File: config.mk
export PLATFORM = asap7
export DESIGN_NAME = ntt_pe_sched
export DESIGN_NICKNAME = d
export VERILOG_FILES = /design/src/rtl/ntt_pe_sched.sv
export SDC_FILE = /design/constraint.sdc
export NUM_CORES = 1
export LEC_CHECK = 0
export ABC_AREA = 1
export BUFFER_PORTS_ARGS = -buffer_cell BUFx2_ASAP7_75t_R
export CAP_MARGIN = 10
export CORE_AREA = 1 1 11.5 16.9
export CORNER = BC
export CTS_CLUSTER_DIAMETER = 10
export DETAILED_ROUTE_END_ITERATION = 10
export DIE_AREA = 0 0 12.5 17.9
export GPL_TIMING_DRIVEN = 0
export PLACE_DENSITY_LB_ADDON = 0.08
export SYNTH_ARGS = -nofsm -noshare
export SYNTH_HDL_FRONTEND = slang
export SYNTH_SLANG_ARGS = --single-unit
File: constraint.sdc
# times in ps, capacitances in fF
create_clock -name clk -period 272 [get_ports clk]
set_clock_uncertainty 20 [all_clocks]
set_input_delay 40.8 -clock clk [delete_from_list [all_inputs] [get_ports clk]]
set_output_delay 40.8 -clock clk [all_outputs]
set_load 2 [all_outputs]
File: src/rtl/ntt_pe_sched.sv
// Stage/butterfly scheduler for one radix-2 DIT NTT processing element.
// It walks the N_LOG stages in order. Each stage issues N reads, two per
// butterfly with the odd element first, then waits PE_LAT cycles so the
// pipeline drains before the next stage reads. Write-back is the read stream
// delayed by PE_LAT cycles, so every result goes back to the address it came
// from (in-place).
module ntt_pe_sched #(
  parameter int N_LOG  = 6,
  parameter int PE_LAT = 14,
  localparam int SW    = (N_LOG > 1) ? $clog2(N_LOG) : 1
) (
  input  logic             clk,
  input  logic             reset,
  input  logic             start,
  output logic             busy,
  output logic             done,
  output logic             pe_start,
  output logic             sel_a,
  output logic             sel_b,
  output logic             rd_en,
  output logic [N_LOG-1:0] rd_addr,
  output logic [N_LOG-2:0] tw_addr,
  output logic             wr_en,
  output logic [N_LOG-1:0] wr_addr,
  output logic [SW-1:0]    stage
);

  localparam int KW = N_LOG - 1;
  localparam int DW = $clog2(PE_LAT);

  typedef enum logic [1:0] {
    S_IDLE  = 2'd0,
    S_ISSUE = 2'd1,
    S_DRAIN = 2'd2,
    S_DONE  = 2'd3
  } state_t;

  state_t            state_q, state_d;
  logic [SW-1:0]     stage_q, stage_d;
  logic [N_LOG-1:0]  cnt_q, cnt_d;   // issue cycle: {k, phase}
  logic [DW-1:0]     drn_q, drn_d;   // drain cycle counter

  // Delay line carrying {rd_en, rd_addr, sel_a} to the write port
  logic [PE_LAT-1:0] dl_en_q, dl_en_d;
  logic [PE_LAT-1:0] dl_sel_q, dl_sel_d;
  logic [N_LOG-1:0]  dl_addr_q [PE_LAT];
  logic [N_LOG-1:0]  dl_addr_d [PE_LAT];

  // Butterfly address arithmetic
  logic [KW-1:0]     k_v;
  logic [KW-1:0]     hs_v;
  logic [KW-1:0]     j_v;
  logic [N_LOG-1:0]  k_ext;
  logic [N_LOG-1:0]  half_v;
  logic [N_LOG-1:0]  even_v;
  logic [N_LOG-1:0]  odd_v;
  logic [KW-1:0]     tw_v;
  logic              issue;

  // State register for the FSM and its counters
  always_ff @(posedge clk or posedge reset) begin
    if (reset) begin
      state_q <= S_IDLE;
      stage_q <= '0;
      cnt_q   <= '0;
      drn_q   <= '0;
    end else begin
      state_q <= state_d;
      stage_q <= stage_d;
      cnt_q   <= cnt_d;
      drn_q   <= drn_d;
    end
  end

  // Next-state logic plus the state-decoded status outputs
  always_comb begin
    state_d  = state_q;
    stage_d  = stage_q;
    cnt_d    = cnt_q;
    drn_d    = drn_q;
    busy     = 1'b0;
    done     = 1'b0;
    pe_start = 1'b0;
    issue    = 1'b0;
    case (state_q)
      S_IDLE: begin
        if (start) begin
          state_d = S_ISSUE;
          stage_d = '0;
          cnt_d   = '0;
        end
      end
      S_ISSUE: begin
        busy     = 1'b1;
        pe_start = 1'b1;
        issue    = 1'b1;
        cnt_d    = cnt_q + N_LOG'(1);
        if (cnt_q == {N_LOG{1'b1}}) begin
          state_d = S_DRAIN;
          drn_d   = '0;
          cnt_d   = '0;
        end
      end
      S_DRAIN: begin
        busy     = 1'b1;
        pe_start = 1'b1;
        drn_d    = drn_q + DW'(1);
        if (drn_q == DW'(PE_LAT - 1)) begin
          drn_d = '0;
          cnt_d = '0;
          if (stage_q == SW'(N_LOG - 1)) begin
            state_d = S_DONE;
          end else begin
            stage_d = stage_q + SW'(1);
            state_d = S_ISSUE;
          end
        end
      end
      S_DONE: begin
        busy    = 1'b1;
        done    = 1'b1;
        state_d = S_IDLE;
        stage_d = '0;
      end
      default: state_d = S_IDLE;
    endcase
  end

  // Read/twiddle address generation for butterfly k of the current stage
  always_comb begin
    k_v    = cnt_q[N_LOG-1:1];
    k_ext  = {1'b0, k_v};
    // In the last stage hs_v wraps to 0, so the mask becomes all ones and j = k
    hs_v   = KW'(1) << stage_q;
    j_v    = k_v & (hs_v - KW'(1));
    half_v = N_LOG'(1) << stage_q;
    even_v = (((k_ext >> stage_q) << 1) << stage_q) + {1'b0, j_v};
    odd_v  = even_v + half_v;
    tw_v   = j_v << (SW'(N_LOG - 1) - stage_q);

    rd_en   = issue;
    sel_a   = issue & ~cnt_q[0];
    rd_addr = '0;
    tw_addr = '0;
    if (issue) begin
      rd_addr = cnt_q[0] ? even_v : odd_v;
      tw_addr = tw_v;
    end
    stage = stage_q;
  end

  // Shift the read stream one slot down the write-back delay line
  always_comb begin
    dl_en_d      = {dl_en_q[PE_LAT-2:0], rd_en};
    dl_sel_d     = {dl_sel_q[PE_LAT-2:0], sel_a};
    dl_addr_d[0] = rd_addr;
    for (int i = 1; i < PE_LAT; i++) begin
      dl_addr_d[i] = dl_addr_q[i-1];
    end
  end

  // Delay-line control bits; cleared on reset so no stale write escapes
  always_ff @(posedge clk or posedge reset) begin
    if (reset) begin
      dl_en_q  <= '0;
      dl_sel_q <= '0;
    end else begin
      dl_en_q  <= dl_en_d;
      dl_sel_q <= dl_sel_d;
    end
  end

  genvar gi;
  generate
    for (gi = 0; gi < PE_LAT; gi++) begin : g_dl_addr
      // One address slot of the write-back delay line
      always_ff @(posedge clk or posedge reset) begin
        if (reset) begin
          dl_addr_q[gi] <= '0;
        end else begin
          dl_addr_q[gi] <= dl_addr_d[gi];
        end
      end
    end
  endgenerate

  assign wr_en   = dl_en_q[PE_LAT-1];
  assign sel_b   = dl_sel_q[PE_LAT-1];
  assign wr_addr = dl_addr_q[PE_LAT-1];

endmodule
==> flow_metrics.env, run 1 <==
export IMPL_netlist_area_leader_share_pct=69.1
export IMPL_postSynthAreaPerCell_sq_um=0.170
export IMPL_syn_to_final_growth_pct=27.9
export IMPL_synth_seq_cells=127
export IMPL_path_max_fanout=6
export IMPL_fp_coreArea_sq_um=163
export IMPL_wl_microns=985
export IMPL_setup_worst_path_start_class="flop"
export IMPL_post_drt_via_cell_ratio=5.13
export IMPL_dieArea_sq_um=224
export IMPL_fin_setup_tns_ps=-97.0
export IMPL_cts_root_buf="BUFx4"
export IMPL_grt_pass1_wl_mm=1.70
export IMPL_num_vias=3728
export IMPL_cts_buffer_depth=2
export IMPL_rsz0062_at_grt="yes"
export IMPL_syn_area_sq_um=69.7
export IMPL_io_buffers=29
export IMPL_cts_sinks=127
export IMPL_wl_m3_microns=553
export IMPL_holdWs_ps=1.83
export IMPL_status="finished with violations"
export IMPL_final_layout_size_suffix_gt1_share_pct=24.4
export IMPL_maxCapViolations=0
export IMPL_slew_viol_final=0
export IMPL_end_kind="output port"
export IMPL_routedLengthm2_microns=353
export IMPL_cts_tree="done"
export IMPL_dieWidth_microns=12.5
export IMPL_start_util_pct=42.7
export IMPL_clk_pin_slew_worst_paths_ps=11
export IMPL_max_freq_mhz=3470
export IMPL_track_usage_pct=5.88
export IMPL_die_height_microns=17.9
export IMPL_cp_slowest_stage_delay_ps=42
export IMPL_grt_pass1_vias=3654
export IMPL_ir_drop_mv=6.40
export IMPL_synthCells=409
export IMPL_drt_first_pass_iters=3
export IMPL_synth_seq_area_share_pct=69.1
export IMPL_numCtsBuffers=17
export IMPL_setup_viol=9
export IMPL_drt_first_iter_violations=119
export IMPL_yosys_area_top_type="DFFASRHQNx1"
export IMPL_ys_top_cells_by_area="DFFASRHQNx1, INVx1, NAND2x1"
export IMPL_crit_buf_inv=5
export IMPL_yosys_warnings=1
export IMPL_p_total_mw=1.32
export IMPL_ios=30
export IMPL_grt_max_degree=62
export IMPL_drc=0
export IMPL_period_minus_slack_ps=288
export IMPL_failed_checks="negative setup slack"
export IMPL_insertion_delay_ps=61
export IMPL_gp_congestion=0.502
export IMPL_cpMaxStageDelayCell="DFFASRHQNx1"
export IMPL_max_slew_margin_pct=75.3
export IMPL_power_density_nw_per_um2=14800
export IMPL_hp_class="in -> async"
export IMPL_power_leakage_nw=45.4
export IMPL_htree_levels=4
export IMPL_crit_family="buffers and inverters"
export IMPL_synth_distinct_cells=31
export IMPL_wl_per_cell_microns=1.35
export IMPL_critical_path_class="reg -> out"
export IMPL_final_cell_mix="DFFASRHQNx1, TIEHIx1, INVx1"
export IMPL_worst_pin_slew_ps=78.9
export IMPL_setup_ws_ps=-16.0
export IMPL_crit_required_ps=211
export IMPL_pre_cts_slack_ps=13.1
export IMPL_finalCritPeriodShare_pct=106
export IMPL_hold_violations=0
export IMPL_rows=58
export IMPL_cp_cell_sequence="BUFx6f -> INVx4 -> BUFx6f -> NAND2x2 -> BUFx3 -> NAND2x2 -> OR2x2 -> OA211x2 -> BUFx3"
export IMPL_route_m4_wl_microns=60
export IMPL_place_hpwl_microns=665
export IMPL_nets=601
export IMPL_gr_total_overflow=0
export IMPL_drtAntennaViolNets=0
export IMPL_antenna_cells=0
export IMPL_arrival_ps=227
-- registers in the layout (all words and copies together), names as in the netlist --
name,flops
dl_addr_d,78
stage,3
state_q,2
cnt_q,6
dl_sel_q,14
wr_addr,6
dl_en_q,14
drn_q,4
-- cell type report --
class	instances	area [sq um]
Multi-Input combinational cell	130	14.5
Timing Repair Buffer	50	4.78
Clock buffer	22	4.32
Tie cell	127	5.55
Fill cell	862	74.1
Tap cell	116	3.38
Inverter	133	6.02
Clock inverter	10	0.904
Buffer	12	1.46
Sequential cell	127	48.1
-- logic make-up after synthesis --
| family | share of synthesized area, % |
|---|---|
| other | 0.0628 |
| XOR/XNOR | 1.38 |
| flip-flops | 69.1 |
| AND/OR/NAND/NOR | 8.98 |
| AO/OA/AOI/OAI | 9.50 |
| buffers and inverters | 11.0 |
-- tightest hold or removal path: stages --
cell     delay (ps)
BUFx2            10
BUFx2            12
BUFx2            13
INVx3             8
BUFx16f          17
-- report_power, final --
group / leakage [nW] / total, mW / internal [mW] / switching (mW)
logic: 25.5 / 0.0362 / 0.00507 / 0.0311
clock network: 4.77 / 0.768 / 0.465 / 0.303
registers: 15.1 / 0.516 / 0.516 / 0
-- what timing repair did --
action,4_1_cts,5_1_grt
endpoints found under the setup margin,10,11
endpoints found under the hold margin,20,0
setup buffers,13,2
resized for setup,30,5
pin swaps,15,10
hold buffers,4,0
-- synth_stat cells --
cell type	number
NOR2x1	17
OR2x2	1
NAND2x2	1
NAND3x1	1
AND5x1	1
BUFx4f	3
BUFx6f	3
OAI21x1	18
NOR3x1	1
BUFx2	9
INVx2	6
XOR2x2	5
AO21x1	10
DFFASRHQNx1	127
AO32x1	1
AND4x1	1
INVx3	1
OA211x2	2
XNOR2x2	1
BUFx3	3
AND3x1	5
TIEHIx1	1
OAI22x1	3
AOI21x1	12
AO22x1	1
NOR2x2	6
AND2x2	5
AND2x4	1
OA21x2	13
NAND2x1	24
INVx1	126
-- metrics by stage --
stage	cells	instance area [sq um]	util (%)
global placement	680	80.7	49.4
finish	727	89.1	54.6
global route	727	89.1	54.6
detailed placement	682	81.3	49.8
floorplan	535	75.2	-
CTS	726	88.8	54.4
-- layer usage --
layer,part of all wire (%),global-route usage (%)
M6,0,0
M4,6.1,2.16
M2,36,12.0
M3,56,12.8
M5,1.8,1.70
M7,0,0
-- worst paths after layout --
| path | start | to | slack, ps | cells after the start |
|---|---|---|---|---|
| worst max-delay path | stage[0] | tw_addr[3] | -16 | 9 |
| worst min-delay path | reset | dl_addr_d[8] | 2 | 5 |
| worst max register to register | stage[1] | stage[1] | 69 | 8 |
| worst min register to register | dl_addr_d[47] | dl_addr_d[41] | 8 | 1 |
| max in group asynchronous | reset | stage[0] | 193 | 5 |
| min in group clk | start | state_q[0] | 6 | 5 |
Power figures use the tool's default switching activity.
==> run 2, diff against run 1 <==
BUFFER_PORTS_ARGS = unset   (was -buffer_cell BUFx2_ASAP7_75t_R)
CORE_AREA = 1 1 12.7 18.6   (was 1 1 11.5 16.9)
DIE_AREA = 0 0 13.7 19.6   (was 0 0 12.5 17.9)
DONT_BUFFER_PORTS = 1   (was unset)
==> run 2 against run 1 <==
Against the previous run:
- the run still ends with negative setup slack unresolved
- die area rose by 20%
- via count shrank 4.9%
- count of clock-buffer cells in the layout rose by 6
- global-route usage is 0.94 points lower
- maximum frequency hardly changed
- first-iteration DRC count is 34% lower
- critical endpoint is now rd_addr[4]
- largest cell class unchanged
==> flow_metrics.env, run 2 (synthesis results as in run 1) <==
export IMPL_rsz0062_at_grt="yes"
export IMPL_place_area_sq_um=79.6
export IMPL_crit_family="buffers and inverters"
export IMPL_fill_cells=1036
export IMPL_drt_first_iter_violations=78
export IMPL_period_minus_slack_ps=288
export IMPL_drt_first_pass_iters=3
export IMPL_place_hpwl_microns=668
export IMPL_fp_coreArea_sq_um=202
export IMPL_clk_pin_slew_worst_paths_ps=10
export IMPL_path_max_fanout=6
export IMPL_worst_pin_slew_ps=127
export IMPL_htree_levels=4
export IMPL_cts_tree="done"
export IMPL_hold_violations=0
export IMPL_largest_register_ffs=78
export IMPL_insertion_delay_ps=60
export IMPL_end_kind="output port"
export IMPL_num_vias=3546
export IMPL_max_slew_margin_pct=60.4
export IMPL_rows=64
export IMPL_crit_required_ps=211
export IMPL_drc=0
export IMPL_hp_class="in -> reg"
export IMPL_cp_slowest_stage_delay_ps=42
export IMPL_route_m4_wl_microns=53
export IMPL_cpMaxStageDelayCell="DFFASRHQNx1"
export IMPL_start_util_pct=34.6
export IMPL_dieArea_sq_um=269
export IMPL_cts_root_buf="BUFx4"
export IMPL_nets=577
export IMPL_wl_per_cell_microns=1.39
export IMPL_holdWs_ps=4.44
export IMPL_wl_m3_microns=552
export IMPL_power_leakage_nw=44.2
export IMPL_setup_worst_path_start_class="flop"
export IMPL_arrival_ps=227
export IMPL_drtAntennaViolNets=0
export IMPL_setup_ws_ps=-16.0
export IMPL_ios=30
export IMPL_fin_util_pct=43.7
export IMPL_failed_checks="negative setup slack"
export IMPL_routedLengthm2_microns=353
export IMPL_maxCapViolations=0
export IMPL_track_usage_pct=4.94
export IMPL_grt_max_degree=64
export IMPL_grt_pass1_wl_mm=1.71
export IMPL_crit_buf_inv=4
export IMPL_wl_microns=991
export IMPL_finalCritPeriodShare_pct=106
export IMPL_antenna_cells=0
export IMPL_gp_congestion=0.510
export IMPL_gr_total_overflow=0
export IMPL_cp_cell_sequence="BUFx6f -> INVx4 -> BUFx12f -> NAND2x2 -> AOI21x1 -> NOR2x1 -> AOI21x1 -> OAI21x1 -> AOI21x1 -> BUFx3"
export IMPL_cts_sinks=127
export IMPL_io_buffers=0
export IMPL_cp_common_cell="AOI21x1"
export IMPL_status="finished with violations"
export IMPL_fin_setup_tns_ps=-80.6
export IMPL_power_density_nw_per_um2=15500
export IMPL_max_freq_mhz=3470
export IMPL_critical_path_class="reg -> out"
export IMPL_slew_viol_final=0
export IMPL_fin_area_sq_um=88.1
export IMPL_syn_to_final_growth_pct=26.5
export IMPL_ir_drop_mv=4.56
export IMPL_final_cell_mix="DFFASRHQNx1, TIEHIx1, INVx1"
export IMPL_cts_buffer_depth=2
export IMPL_multi_input_area_sq_um=14.4
export IMPL_numCtsBuffers=17
export IMPL_setup_viol=7
export IMPL_seq_area_sq_um=48.1
export IMPL_grt_pass1_vias=3594
export IMPL_post_drt_via_cell_ratio=4.97
export IMPL_dieWidth_microns=13.7
export IMPL_die_height_microns=19.6
export IMPL_final_layout_size_suffix_gt1_share_pct=21.0
==> run 2: cell types whose count changed in the layout (fill, tap and decap cells not counted) <==
cell / delta
BUFx12f: +2
BUFx6f: -1
INVx1: -1
BUFx3: -7
BUFx12: +1
INVx5: -5
BUFx8: +5
AND2x2: +1
NOR2x1: +1
NOR2x2: -1
AND2x4: -1
BUFx4f: -1
INVx4: -2
BUFx2: -17
==> run 2: stage by stage <==
step,worst slack (ps),power [mW],cells
2_1_floorplan,41.0,0.557,535
3_3_place_gp,25.4,0.560,663
3_5_place_dp,23.9,0.561,665
4_1_cts,-19.4,1.38,712
5_1_grt,-27.1,1.41,713
6_report,-16.0,1.37,713
==> run 2: area by class of cell <==
cell class                 count  share of cell area [%]
sequential                   127                    54.6
multi-input combinational    130                    16.4
inverter                     133                    6.87
tie                          127                    6.30
clock buffer                  28                    6.15
tap                          128                    4.24
timing repair buffer          20                    2.86
buffer                        18                    2.42
clock inverter                 2                   0.165
==> run 2: worst paths after layout <==
check                               from  depth (start not counted)  slack, ps       endpoint
hold / removal                     start                          5          4     state_q[0]
hold reg to reg            dl_addr_d[22]                          1          9  dl_addr_d[16]
setup reg to reg                cnt_q[2]                          7         67       drn_q[1]
setup / recovery                stage[0]                         10        -16     rd_addr[4]
max in group asynchronous          reset                          6        148  dl_addr_d[36]
min in group asynchronous          reset                          5          6   dl_addr_d[5]
==> run 2: timing repair <==
action | CTS | global route
hold buffers | 6 | 0
setup buffers | 11 | 2
gates cloned | 1 | 0
endpoints found under the hold margin | 138 | 0
resized for setup | 27 | 9
pin swaps | 12 | 13
setup endpoints to repair | 9 | 8
==> run 2: power breakdown <==
group	internal [mW]	total [mW]	switching, mW
Clock	0.551	0.815	0.265
Combinational	0.00483	0.0358	0.0310
Sequential	0.517	0.517	0
==> run 2: metal layers <==
| metal | up-vias | share of wire (%) | track usage, % |
|---|---|---|---|
| M5 | 0 | 3.1 | 2.02 |
| M3 | 102 | 56 | 10.7 |
| M6 | 0 | 0 | 0 |
| M7 | - | 0 | 0 |
| M2 | 2047 | 36 | 9.36 |
| M4 | 30 | 5.3 | 2.02 |
| M1 | 1367 | - | - |
==> run 2: worst reg2reg max path, stage by stage, from the launching register on <==
cell,delay [ps]
DFFASRHQNx1,57
INVx2,17
AND2x2,21
NAND2x1,14
OAI21x1,16
NAND2x2,18
NOR2x2,14
OAI21x1,12
==> run 3, diff against run 2 <==
CELL_PAD_IN_SITES_DETAIL_PLACEMENT = 1   (was unset)
CELL_PAD_IN_SITES_GLOBAL_PLACEMENT = 1   (was unset)
REMOVE_ABC_BUFFERS = 1   (was unset)
==> run 3 against run 2 <==
Against the previous run:
- the run still ends with negative setup slack unresolved
- global-route usage rose by 0.45 points
- cell count fell by 0.56%
- clock power fell by 3.7%
- sequential power barely moved
- final area fell by 1.4%
- via count rose by 2.9%
- non-clock buffer count fell by 8
- critical path depth fell by 2
- hold slack got worse by 2.3 ps
- count of clock-buffer cells in the layout fell by 6
- core utilization fell by 0.62 points
- largest cell class unchanged
==> flow_metrics.env, run 3 (synthesis results as in run 1) <==
export IMPL_fin_setup_tns_ps=-29.0
export IMPL_drtAntennaViolNets=0
export IMPL_fin_cells=709
export IMPL_grt_pass1_wl_mm=1.83
export IMPL_gr_total_overflow=0
export IMPL_fp_coreArea_sq_um=202
export IMPL_cts_tree="done"
export IMPL_rows=64
export IMPL_crit_buf_inv=2
export IMPL_wl_m3_microns=631
export IMPL_start_util_pct=34.6
export IMPL_num_vias=3650
export IMPL_fin_area_sq_um=86.9
export IMPL_power_leakage_nw=42.6
export IMPL_max_slew_margin_pct=77.8
export IMPL_hold_violations=0
export IMPL_cts_buffer_depth=2
export IMPL_setup_ws_ps=-7.17
export IMPL_wl_mm=1.10
export IMPL_htree_levels=4
export IMPL_wl_per_cell_microns=1.54
export IMPL_rsz0062_at_grt="yes"
export IMPL_failed_checks="negative setup slack"
export IMPL_post_drt_via_cell_ratio=5.15
export IMPL_drt_first_pass_iters=2
export IMPL_worst_pin_slew_ps=71.0
export IMPL_place_hpwl_microns=710
export IMPL_ir_drop_mv=5.26
export IMPL_io_buffers=0
export IMPL_ios=30
export IMPL_status="finished with violations"
export IMPL_insertion_delay_ps=62
export IMPL_r2r_end="drn_q[3]"
export IMPL_dieArea_sq_um=269
export IMPL_arrival_ps=218
export IMPL_cts_root_buf="BUFx4"
export IMPL_routedLengthm2_microns=381
export IMPL_track_usage_pct=5.40
export IMPL_largest_register_ffs=78
export IMPL_numCtsBuffers=17
export IMPL_cpMaxStageDelayCell="DFFASRHQNx1"
export IMPL_grt_max_degree=59
export IMPL_cp_slowest_stage_delay_ps=42
export IMPL_r2r_setup_slack_ps=56
export IMPL_ff2ff_path_depth=7
export IMPL_cts_sinks=127
export IMPL_setup_worst_path_start_class="flop"
export IMPL_die_height_microns=19.6
export IMPL_cp_common_cell="AOI21x1"
export IMPL_dieWidth_microns=13.7
export IMPL_final_cell_mix="DFFASRHQNx1, TIEHIx1, INVx1"
export IMPL_fill_cells=1190
export IMPL_grt_pass1_vias=3617
export IMPL_drt_first_iter_violations=126
export IMPL_nets=571
export IMPL_setup_viol=5
export IMPL_path_max_fanout=6
export IMPL_critical_path_class="reg -> out"
export IMPL_drc=0
export IMPL_crit_family="flip-flops"
export IMPL_placed_cells_incl_taps=647
export IMPL_end_kind="output port"
export IMPL_max_freq_mhz=3580
export IMPL_route_m4_wl_microns=54
export IMPL_gp_congestion=0.506
export IMPL_reg2reg_from="cnt_q[0]"
export IMPL_place_area_sq_um=77.9
export IMPL_power_density_nw_per_um2=15400
export IMPL_antenna_cells=0
export IMPL_clk_pin_slew_worst_paths_ps=11
export IMPL_hp_class="in -> async"
export IMPL_cp_cell_sequence="BUFx6f -> BUFx6f -> NAND2x2 -> NOR3x1 -> NOR2x1 -> AOI21x1 -> AOI21x1 -> AOI21x1"
export IMPL_crit_required_ps=211
export IMPL_finalCritPeriodShare_pct=103
export IMPL_syn_to_final_growth_pct=24.7
export IMPL_p_total_mw=1.34
export IMPL_maxCapViolations=0
export IMPL_pre_cts_slack_ps=-27.0
export IMPL_final_layout_size_suffix_gt1_share_pct=19.6
export IMPL_period_minus_slack_ps=279
export IMPL_slew_viol_final=0
## run 3: cell types whose count changed in the layout (fill, tap and decap cells not counted), sizes merged
cell,change
NOR2,+1
INV,+9
BUF,-14
## run 3: worst max path at each step
| stage | end | cells past startpoint | slack (ps) | start |
|---|---|---|---|---|
| after global routing | rd_addr[4] | 8 | -17 | stage[0] |
| after floorplan | cnt_q[0] | 1 | -25 | reset |
| after detailed placement | rd_addr[2] | 7 | -27 | stage[0] |
| after global placement | cnt_q[4] | 1 | -81 | reset |
| final | rd_addr[3] | 8 | -7 | stage[1] |
| after CTS | tw_addr[3] | 5 | -12 | stage[1] |
## run 3: worst reg2reg max path: stages (launching register included)
cell and delay, ps:
DFFASRHQNx1 66, NOR2x2 18, AND2x2 21, NAND2x1 14
OAI21x1 17, NAND2x2 19, NOR2x2 14, OAI21x1 11
## run 3: through the flow
step           hold WS, ps  util [%]
2_1_floorplan         10.8         -
4_1_cts               2.28      42.8
3_5_place_dp          11.2      38.6
5_1_grt               2.09      43.1
3_3_place_gp          11.0      38.3
6_report              2.18      43.1
## run 3: power by group
group          switching (mW)  internal [mW]  leakage (nW)
Combinational          0.0312        0.00487          22.6
Sequential                  0          0.516          15.1
Clock                   0.302          0.483          4.91
## run 3: metal layers
layer	up-vias	share of wire, %	global-route usage, %
M7	-	0	0
M6	0	0	0
M5	0	2.5	1.99
M4	27	4.9	2.14
M3	94	58	12.1
M2	2171	35	9.99
M1	1358	-	-
## run 3: what timing repair did
action | 4_1_cts | 5_1_grt
endpoints found under the hold margin | 138 | 0
setup endpoints to repair | 17 | 9
gates cloned | 2 | 0
hold buffers | 6 | 0
gates resized for setup | 16 | 7
pin swaps | 9 | 7
setup buffers | 19 | 3
## run 3: layout make-up
cell class | count | area [sq um] | area share [%]
timing repair inverter | 1 | 0.0437 | 0.0504
sequential | 127 | 48.1 | 55.4
timing repair buffer | 30 | 3.62 | 4.16
tap | 128 | 3.73 | 4.30
tie | 127 | 5.55 | 6.39
inverter | 133 | 6.05 | 6.97
clock buffer | 22 | 4.48 | 5.15
multi-input combinational | 131 | 14.4 | 16.6
clock inverter | 10 | 0.860 | 0.990
